[config.mk]
export PLATFORM = ihp-sg13g2
export DESIGN_NAME = instruction_fetch_flat
export DESIGN_NICKNAME = d
export VERILOG_FILES = /design/src/rtl/instruction_fetch_if.sv /design/src/rtl/instruction_fetch.sv /design/src/flat_wrapper.sv
export SDC_FILE = /design/constraint.sdc
export NUM_CORES = 1
export LEC_CHECK = 0
export ABC_AREA = 1
export BUFFER_PORTS_ARGS = -buffer_cell sg13g2_buf_4
export CORE_UTILIZATION = 45
export DETAILED_ROUTE_END_ITERATION = 10
export GPL_TIMING_DRIVEN = 1
export PLACE_DENSITY = 0.67
export SYNTH_ARGS = -nofsm -noshare
export SYNTH_HDL_FRONTEND = slang
export SYNTH_SLANG_ARGS = --single-unit
export TNS_END_PERCENT = 20
[constraint.sdc]
create_clock -name clk -period 3.5 [get_ports clk]
set_clock_uncertainty 0.2 [all_clocks]
set_input_delay 0.525 -clock clk [delete_from_list [all_inputs] [get_ports clk]]
set_output_delay 0.525 -clock clk [all_outputs]
set_load 0.03 [all_outputs]
[src/rtl/instruction_fetch_if.sv]
//------------------------------------------------------------------------------
// instruction_fetch_if : imem read channel plus decoder-side delivery bundle
// Rev 1.0
//------------------------------------------------------------------------------
`default_nettype none

interface instruction_fetch_if;
  logic        imem_req;
  logic [31:0] imem_addr;
  logic        imem_ready;
  logic [31:0] imem_rdata;
  logic        stall;
  logic        redirect;
  logic [31:0] redirect_pc;
  logic [31:0] instr_data;
  logic        instr_en;
  logic [31:0] instr_pc;
  logic        misaligned_fault;

  modport master (
    output imem_req, imem_addr, instr_data, instr_en, instr_pc, misaligned_fault,
    input  imem_ready, imem_rdata, stall, redirect, redirect_pc
  );

  modport slave (
    input  imem_req, imem_addr, instr_data, instr_en, instr_pc, misaligned_fault,
    output imem_ready, imem_rdata, stall, redirect, redirect_pc
  );
endinterface

`default_nettype wire

[src/rtl/instruction_fetch.sv]
//------------------------------------------------------------------------------
// instruction_fetch : PC owner, single-outstanding imem reader, decoder feeder
// Rev 1.0
//------------------------------------------------------------------------------
`default_nettype none

module instruction_fetch #(
  parameter logic [31:0] RESET_PC = 32'h0000_0000
) (
  input  wire logic           clk,
  input  wire logic           rst,
  instruction_fetch_if.master bus
);

  typedef enum logic [1:0] {
    FETCH = 2'd0,
    HOLD  = 2'd1,
    DRAIN = 2'd2,
    HALT  = 2'd3
  } state_t;

  state_t      state_q;
  logic [31:0] pc_q;
  logic [31:0] drain_addr_q;
  logic [31:0] hold_data_q;
  logic [31:0] hold_pc_q;
  logic [31:0] instr_data_q;
  logic [31:0] instr_pc_q;
  logic        instr_en_q;
  logic        fault_q;
  logic        redirect_misaligned;

  assign redirect_misaligned = (bus.redirect_pc[1:0] != 2'b00);

  // Request is combinational on state so it drops in the same cycle rst rises.
  assign bus.imem_req  = !rst && ((state_q == FETCH) || (state_q == DRAIN));
  assign bus.imem_addr = (state_q == DRAIN) ? drain_addr_q : pc_q;

  assign bus.instr_data       = instr_data_q;
  assign bus.instr_pc         = instr_pc_q;
  assign bus.instr_en         = instr_en_q;
  assign bus.misaligned_fault = fault_q;

  always_ff @(posedge clk) begin
    if (rst) begin
      state_q      <= FETCH;
      pc_q         <= RESET_PC;
      drain_addr_q <= RESET_PC;
      hold_data_q  <= 32'h0;
      hold_pc_q    <= RESET_PC;
      instr_data_q <= 32'h0;
      instr_pc_q   <= RESET_PC;
      instr_en_q   <= 1'b0;
      fault_q      <= 1'b0;
    end else begin
      instr_en_q <= 1'b0;
      if (state_q != HALT && bus.redirect) begin
        if (redirect_misaligned) begin
          fault_q <= 1'b1;
          state_q <= HALT;
        end else begin
          pc_q <= bus.redirect_pc;
          case (state_q)
            FETCH: begin
              // An unanswered request must still be completed before refetching.
              if (!bus.imem_ready) begin
                drain_addr_q <= pc_q;
                state_q      <= DRAIN;
              end
            end
            HOLD:    state_q <= FETCH;
            default: state_q <= state_q;
          endcase
        end
      end else begin
        case (state_q)
          FETCH: begin
            if (bus.imem_ready) begin
              pc_q <= pc_q + 32'd4;
              if (bus.stall) begin
                hold_data_q <= bus.imem_rdata;
                hold_pc_q   <= pc_q;
                state_q     <= HOLD;
              end else begin
                instr_data_q <= bus.imem_rdata;
                instr_pc_q   <= pc_q;
                instr_en_q   <= 1'b1;
              end
            end
          end
          HOLD: begin
            if (!bus.stall) begin
              instr_data_q <= hold_data_q;
              instr_pc_q   <= hold_pc_q;
              instr_en_q   <= 1'b1;
              state_q      <= FETCH;
            end
          end
          DRAIN: begin
            if (bus.imem_ready) begin
              state_q <= FETCH;
            end
          end
          default: state_q <= HALT;
        endcase
      end
    end
  end

endmodule

`default_nettype wire

[src/flat_wrapper.sv]
// flat-port wrapper written by rule: the top's interface ports become plain ports
module instruction_fetch_flat 
#(
  parameter logic [31:0] RESET_PC = 32'h0000_0000
)
  (clk, rst, bus_imem_req, bus_imem_addr, bus_instr_data, bus_instr_en, bus_instr_pc, bus_misaligned_fault, bus_imem_ready, bus_imem_rdata, bus_stall, bus_redirect, bus_redirect_pc);
  instruction_fetch_if bus_i ();
  input  wire logic clk;
  input  wire logic rst;
  output wire logic [$bits(bus_i.imem_req)-1:0] bus_imem_req;
  output wire logic [$bits(bus_i.imem_addr)-1:0] bus_imem_addr;
  output wire logic [$bits(bus_i.instr_data)-1:0] bus_instr_data;
  output wire logic [$bits(bus_i.instr_en)-1:0] bus_instr_en;
  output wire logic [$bits(bus_i.instr_pc)-1:0] bus_instr_pc;
  output wire logic [$bits(bus_i.misaligned_fault)-1:0] bus_misaligned_fault;
  input wire logic [$bits(bus_i.imem_ready)-1:0] bus_imem_ready;
  input wire logic [$bits(bus_i.imem_rdata)-1:0] bus_imem_rdata;
  input wire logic [$bits(bus_i.stall)-1:0] bus_stall;
  input wire logic [$bits(bus_i.redirect)-1:0] bus_redirect;
  input wire logic [$bits(bus_i.redirect_pc)-1:0] bus_redirect_pc;
  assign bus_imem_req = bus_i.imem_req;
  assign bus_imem_addr = bus_i.imem_addr;
  assign bus_instr_data = bus_i.instr_data;
  assign bus_instr_en = bus_i.instr_en;
  assign bus_instr_pc = bus_i.instr_pc;
  assign bus_misaligned_fault = bus_i.misaligned_fault;
  assign bus_i.imem_ready = bus_imem_ready;
  assign bus_i.imem_rdata = bus_imem_rdata;
  assign bus_i.stall = bus_stall;
  assign bus_i.redirect = bus_redirect;
  assign bus_i.redirect_pc = bus_redirect_pc;
  instruction_fetch #(.RESET_PC(RESET_PC)) u_core (.clk(clk), .rst(rst), .bus(bus_i));
endmodule
==> impl_metrics.py, run 1 <==
metrics = {
    "synthesis": {
        "ys_seq_area_frac": 0.545,
        "synth_common_cells": "261 x a21oi_1, 226 x o21ai_1, 196 x dfrbpq_1",
        "synth_top_cell_by_area": "dfrbpq_1",
        "netlist_area_um2": 17600,
        "synth_cell_types": 24,
        "synth_cells": 1135,
        "synth_area_leaders": "dfrbpq_1 55%, a21oi_1 13%, o21ai_1 12%",
        "synth.most_common_cell": "a21oi_1",
        "synthFlopType": "dfrbpq_1",
        "ys_seq_elements": 196,
        "syn_avg_cell_area_um2": 15.5,
        "yosys_warnings": 1,
        "synth.top_cell.area_share": 0.545,
    },
    "clock_network": {
        "cts_root_buf": "buf_8",
        "cts_sinks": 196,
        "postCtsSetupBuffers": 0,
        "holdBufCountCts": 0,
        "cts_tree": "done",
        "cts_resized": 0,
        "clk_latency_ps": 370,
        "h-tree-depth": 5,
        "cts_buffers": 49,
        "path_clk_slew_ps": 30,
        "cts_max_path_buffers": 3,
    },
    "placed_design": {
        "hpwl_um": 28300,
        "dpl.cell_count": 1520,
        "place_congestion": 0.530,
        "place_area_um2": 21500,
        "port_buffers": 167,
    },
    "floorplan": {
        "ioPinCount": 168,
        "nWellTaps": 0,
        "die_area_um2": 54200,
        "initial_core_util": 0.463,
        "rows": 51,
        "fp.coreArea_um2": 38000,
        "die_w_um": 233,
        "dieHeight_um": 233,
    },
    "setup_path": {
        "cp.arrival_ps": 3210,
        "r2r_start": "u_core.pc_q[3]$_SDFFE_PP0P_",
        "critPathCaptureType": "flop",
        "crit_type": "flop to flop",
        "worstPathCellList": "nand2_2 > nor3_2 > nand4_1 > nor3_2 > nand4_1 > buf_4 > nor3_2 > nand4_1 > nor3_2 > nand3_1 > nor3_2 > nand3_1 > buf_4 > buf_1 > o21ai_1 > nand3_1 > a221oi_1",
        "max_stage_delay_ps": 290,
        "slowest_stage": "nand4_1",
        "cp-startpoint": "u_core.pc_q[3]$_SDFFE_PP0P_",
        "crit_required_ps": 3520,
        "crit_fanout": 6,
        "crit_top_cell": "nor3_2",
        "r2r_cells": 17,
        "reg2reg_to": "u_core.pc_q[28]$_SDFFE_PP0P_",
        "cp-start-kind": "flop",
        "r2r_slack_ps": 310,
    },
    "cells_and_area": {
        "postLayoutCellArea_um2": 23100,
        "antenna_cells": 0,
        "final_util": 0.606,
        "nFillCells": 2090,
        "stdcell_count": 1579,
        "area_delta_synth_final_pct": 31.0,
        "multi_input_area_um2": 6490,
        "regArea_um2": 9600,
        "drive_above_1_share": 0.146,
        "nNetsFinal": 1646,
    },
    "drt": {
        "wl_um": 35900,
        "drt-wirelength-per-cell_um": 22.8,
        "vias_per_cell": 5.40,
        "dr.pass1.iters": 4,
        "drt_iter0_drc": 346,
        "ant_nets": 0,
        "drc": 0,
        "route.vias.total": 8521,
    },
    "timing": {
        "min_period_ps": 3190,
        "timing.final.crit_share": 0.910,
        "timing.setup.tns_ps": 0,
        "hold_viol": 0,
        "maxSlewHeadroom": 0.704,
        "worstMarginPinSlew_ps": 741,
        "drv_fanout": 1,
        "final-max-slew-violation-count": 0,
        "fmax_ghz": 0.314,
        "finalSetupViolCount": 0,
    },
    "global_routing": {
        "grt_pass1_wl_um": 56900,
        "track_usage": 0.0880,
        "grt_overflow_total": 0,
        "grt_antenna_before_repair": 0,
        "grt_max_degree": 17,
        "grt_pass1_vias": 8723,
    },
    "power_and_ir_drop": {
        "leakage_nw": 1060,
        "comb_power_share": 0.103,
        "sw_frac_of_total": 0.189,
        "power_frac_seq": 0.552,
        "ir_drop_v": 0.00430,
        "clkPwrFrac": 0.345,
        "powerDensity_nw_per_um2": 256,
        "internal_power_mw": 4.79,
        "p_sw_mw": 1.12,
        "power_mw": 5.91,
    },
    "run": {
        "drv_cap": 0,
    },
    "worst_hold_path": {
        "hold_depth": 2,
        "hold_path.class": "flop to flop",
        "hold_end": "u_core.drain_addr_q[31]$_SDFFE_PP0P_",
        "hp-start": "u_core.drain_addr_q[31]$_SDFFE_PP0P_",
    },
    "run_status": {
        "violations": "max-fanout violations",
        "status": "finished, violations left",
    },
}
## worst max path at each step
stage / end / slack, ps / cells after the start
finish: u_core.pc_q[28]$_SDFFE_PP0P_ / 310 / 17
global route: u_core.pc_q[31]$_SDFFE_PP0P_ / -10 / 19
CTS: u_core.pc_q[29]$_SDFFE_PP0P_ / 70 / 15
detailed placement: u_core.pc_q[29]$_SDFFE_PP0P_ / 240 / 15
global placement: u_core.pc_q[29]$_SDFFE_PP0P_ / 400 / 15
floorplan: u_core.pc_q[29]$_SDFFE_PP0P_ / 820 / 17
## layout by cell type, fill, tap and decap left out, drive strengths merged
| cell type | n |
|---|---|
| nor2b | 3 |
| a221oi | 7 |
| nor3 | 12 |
| a21oi | 262 |
| dfrbpq | 196 |
| tiehi | 196 |
| nor2 | 77 |
| inv | 115 |
| buf | 349 |
| nand2b | 12 |
| nand3 | 14 |
| a21o | 17 |
| o21ai | 226 |
| nand4 | 4 |
| or2 | 1 |
| nand2 | 78 |
| xnor2 | 10 |
## registers in the layout (all words and copies together) (netlist names), 2 cells and up
register / flops
u_core.hold_pc_q: 32
u_core.pc_q: 32
u_core.drain_addr_q: 32
u_core.hold_data_q: 32
u_core.state_q: 2
u_core.bus.instr_pc: 32
u_core.bus.instr_data: 32
## per-layer routing
metal / routed length (µm) / vias up / track usage
Metal3: 15400 / 122 / 0.137
Metal5: 0 / - / 0
Metal2: 19900 / 3733 / 0.224
Metal4: 672 / 0 / 0.000562
Metal1: - / 4666 / -
## power by group through the flow
stage,Clock [mW],Sequential [mW],Combinational (mW)
final,2.04,3.26,0.609
after global routing,2.17,3.27,0.679
after CTS,2.07,3.26,0.611
after detailed placement,0,3.29,0.609
after global placement,0,3.29,0.601
after floorplan,0,3.32,0.333
## critical path: cells and delay by family, from the launching register on
kind | cells | cell delay [ps]
buffers and inverters | 3 | 310
flip-flops | 1 | 250
AO/OA/AOI/OAI | 2 | 220
AND/OR/NAND/NOR | 12 | 2060
## cell type report
type                            count  area share
Timing Repair Buffer              300       0.148
Inverter                          111      0.0263
Clock buffer                       49      0.0652
Clock inverter                      4    0.000944
Multi-Input combinational cell    723       0.282
Sequential cell                   196       0.416
Tie cell                          196      0.0617
## metrics by stage
step                hold slack, ps  worst slack [ps]
finish                        91.7               314
global route                  65.1             -9.55
CTS                           76.4              66.4
detailed placement            87.0               236
global placement              82.3               400
floorplan                     71.3               818
## cell families (layout without fill, tap and decap cells)
family / after synthesis / in the layout / synth area share
buf+inv: 215 / 464 / 0.0853
other cells: 1 / 196 / 0.000412
flops: 196 / 196 / 0.545
simple gates: 201 / 201 / 0.0908
xor+xnor: 10 / 10 / 0.00824
compound gates: 512 / 512 / 0.270
No activity file was read; power rests on OpenSTA's default activity.
==> inputs of run 2 (changes only) <==
--- a/config.mk
+++ b/config.mk
@@ -7,10 +7,10 @@
 export LEC_CHECK = 0
 export ABC_AREA = 1
 export BUFFER_PORTS_ARGS = -buffer_cell sg13g2_buf_4
-export CORE_UTILIZATION = 45
+export CORE_UTILIZATION = 53
 export DETAILED_ROUTE_END_ITERATION = 10
 export GPL_TIMING_DRIVEN = 1
-export PLACE_DENSITY = 0.67
+export PLACE_DENSITY = 0.77
 export SYNTH_ARGS = -nofsm -noshare
 export SYNTH_HDL_FRONTEND = slang
 export SYNTH_SLANG_ARGS = --single-unit
==> run 2 against run 1 <==
  * The flow still finishes with violations (max-fanout violations)
  * Register-to-register slack gained 80 ps
  * Sequential cell count is the same
  * Combinational power is essentially flat
  * Worst hold slack is essentially flat
  * Die area shrank 13%
  * Critical endpoint is now u_core.pc_q[29]$_SDFFE_PP0P_
==> impl_metrics.py, run 2 (synthesis gave the netlist of run 1 again) <==
metrics = {
    "power_and_ir_drop": {
        "internal_power_mw": 4.79,
        "clkPwrFrac": 0.344,
        "sw_frac_of_total": 0.189,
        "leakage_nw": 726,
        "powerDensity_nw_per_um2": 256,
        "p_sw_mw": 1.12,
        "power_frac_seq": 0.553,
        "ir_drop_v": 0.00562,
        "comb_power_share": 0.103,
    },
    "global_routing": {
        "grt_pass1_wl_um": 55600,
        "track_usage": 0.0981,
        "grt_max_degree": 17,
        "grt_pass1_vias": 8598,
        "grt_overflow_total": 0,
        "grt_antenna_before_repair": 0,
    },
    "run_status": {
        "status": "finished, violations left",
        "violations": "max-fanout violations",
    },
    "drt": {
        "vias_per_cell": 5.53,
        "route.vias.total": 8741,
        "route.metal3.wl_um": 14700,
        "dr_wl_metal4_um": 1080,
        "drc": 0,
        "drt-wirelength-per-cell_um": 22.2,
        "ant_nets": 0,
        "drt_iter0_drc": 390,
        "dr.pass1.iters": 4,
        "wl_um": 35100,
        "highest_layer": "Metal5",
        "wl_metal2_um": 19300,
    },
    "cells_and_area": {
        "nNetsFinal": 1647,
        "drive_above_1_share": 0.146,
        "final_cell_mix": "261 x a21oi_1, 226 x o21ai_1, 196 x dfrbpq_1, 196 x tiehi, 168 x buf_4",
        "postLayoutCellArea_um2": 23100,
        "area_delta_synth_final_pct": 31.0,
        "antenna_cells": 0,
        "final_common_cell": "a21oi_1",
    },
    "timing": {
        "drv_fanout": 1,
        "finalSetupViolCount": 0,
        "fmax_ghz": 0.322,
        "worstMarginPinSlew_ps": 563,
        "rsz0062_at_grt": "false",
        "final-max-slew-violation-count": 0,
        "timing.setup.tns_ps": 0,
        "timing.final.crit_share": 0.888,
        "min_period_ps": 3110,
        "hold_viol": 0,
        "maxSlewHeadroom": 0.776,
    },
    "setup_path": {
        "crit_top_cell": "nor3_2",
        "crit_type": "flop to flop",
        "cp-start-kind": "flop",
        "crit_required_ps": 3550,
        "max_stage_delay_ps": 260,
        "cp.arrival_ps": 3160,
        "critPathCaptureType": "flop",
        "slowest_stage": "nand4_1",
        "worstPathCellList": "inv_1 > nor3_2 > nand4_1 > nor3_2 > nand4_1 > buf_2 > nor3_2 > nand4_1 > buf_4 > nor3_2 > nand3_1 > nor3_2 > nand3_1 > or2_2 > xnor2_1 > o21ai_1 > a21oi_1",
        "crit_fanout": 5,
    },
    "placed_design": {
        "port_buffers": 167,
        "hpwl_um": 27600,
        "place_congestion": 0.538,
        "place_area_um2": 21500,
    },
    "clock_network": {
        "cts_root_buf": "buf_8",
        "cts_max_path_buffers": 3,
        "cts_sinks": 196,
        "path_clk_slew_ps": 30,
        "cts_tree": "done",
        "h-tree-depth": 5,
        "clk_latency_ps": 370,
        "cts_buffers": 49,
        "cts_resized": 0,
    },
    "floorplan": {
        "ioPinCount": 168,
        "fp.coreArea_um2": 32300,
        "die_w_um": 217,
        "initial_core_util": 0.545,
        "die_area_um2": 47200,
        "nWellTaps": 0,
        "dieHeight_um": 217,
        "rows": 47,
    },
    "worst_hold_path": {
        "hold_path.class": "flop to flop",
    },
    "run": {
        "drv_cap": 0,
    },
}
run 2: power groups by stage:
stage               clock network [mW]  registers, mW  logic (mW)
finish                            2.03           3.27       0.609
global route                      2.15           3.27       0.673
CTS                               2.06           3.27       0.608
detailed placement                   0           3.29       0.603
global placement                     0           3.29       0.593
floorplan                            0           3.32       0.333
run 2: path summary, 6_finish.rpt:
path / from / end / slack, ps / depth (start not counted)
worst max-delay path: u_core.pc_q[4]$_SDFFE_PP0P_ / u_core.pc_q[29]$_SDFFE_PP0P_ / 390 / 17
worst min-delay path: u_core.drain_addr_q[1]$_SDFFE_PP0P_ / u_core.drain_addr_q[1]$_SDFFE_PP0P_ / 90 / 2
worst max register to register: u_core.pc_q[4]$_SDFFE_PP0P_ / u_core.pc_q[29]$_SDFFE_PP0P_ / 390 / 17
worst min register to register: u_core.drain_addr_q[1]$_SDFFE_PP0P_ / u_core.drain_addr_q[1]$_SDFFE_PP0P_ / 90 / 2
run 2: layer usage:
| layer | track usage | up-vias |
|---|---|---|
| Metal5 | 0 | - |
| Metal4 | 0.000837 | 2 |
| Metal3 | 0.145 | 177 |
| Metal2 | 0.260 | 3882 |
| Metal1 | - | 4680 |
run 2: worst max-delay path: cells and delay by family (launching register included):
| kind | cells | cell delay, ps |
|---|---|---|
| AOI/OAI and AO/OA | 2 | 170 |
| buffers and inverters | 3 | 350 |
| and+or+nand+nor | 11 | 1960 |
| xor gates and xnor gates | 1 | 100 |
| DFF | 1 | 210 |
run 2: repair_timing:
action / in CTS / in global routing
setup buffers: 0 / 4
endpoints found under the setup margin: 0 / 5
hold buffers: 0 / 0
run 2: final cells by class:
class / count / area [µm²]
clock buffer: 49 / 1500
clock inverter: 4 / 21.8
sequential: 196 / 9600
timing repair buffer: 301 / 3410
tie: 196 / 1420
inverter: 111 / 606
fill: 1544 / 9260
multi-input combinational: 723 / 6490
run 2: per-stage QoR:
| step | instances | utilization | hold WS (ps) | worst slack, ps | power [mW] |
|---|---|---|---|---|---|
| finish | 1580 | 0.713 | 91.7 | 392 | 5.91 |
| detailed placement | 1523 | 0.665 | 85.3 | 155 | 3.90 |
| floorplan | 1330 | - | 71.3 | 818 | 3.65 |
| global placement | 1523 | 0.665 | 80.3 | 435 | 3.88 |
| CTS | 1576 | 0.712 | 75.6 | 103 | 5.93 |
| global route | 1580 | 0.713 | 64.8 | 107 | 6.10 |
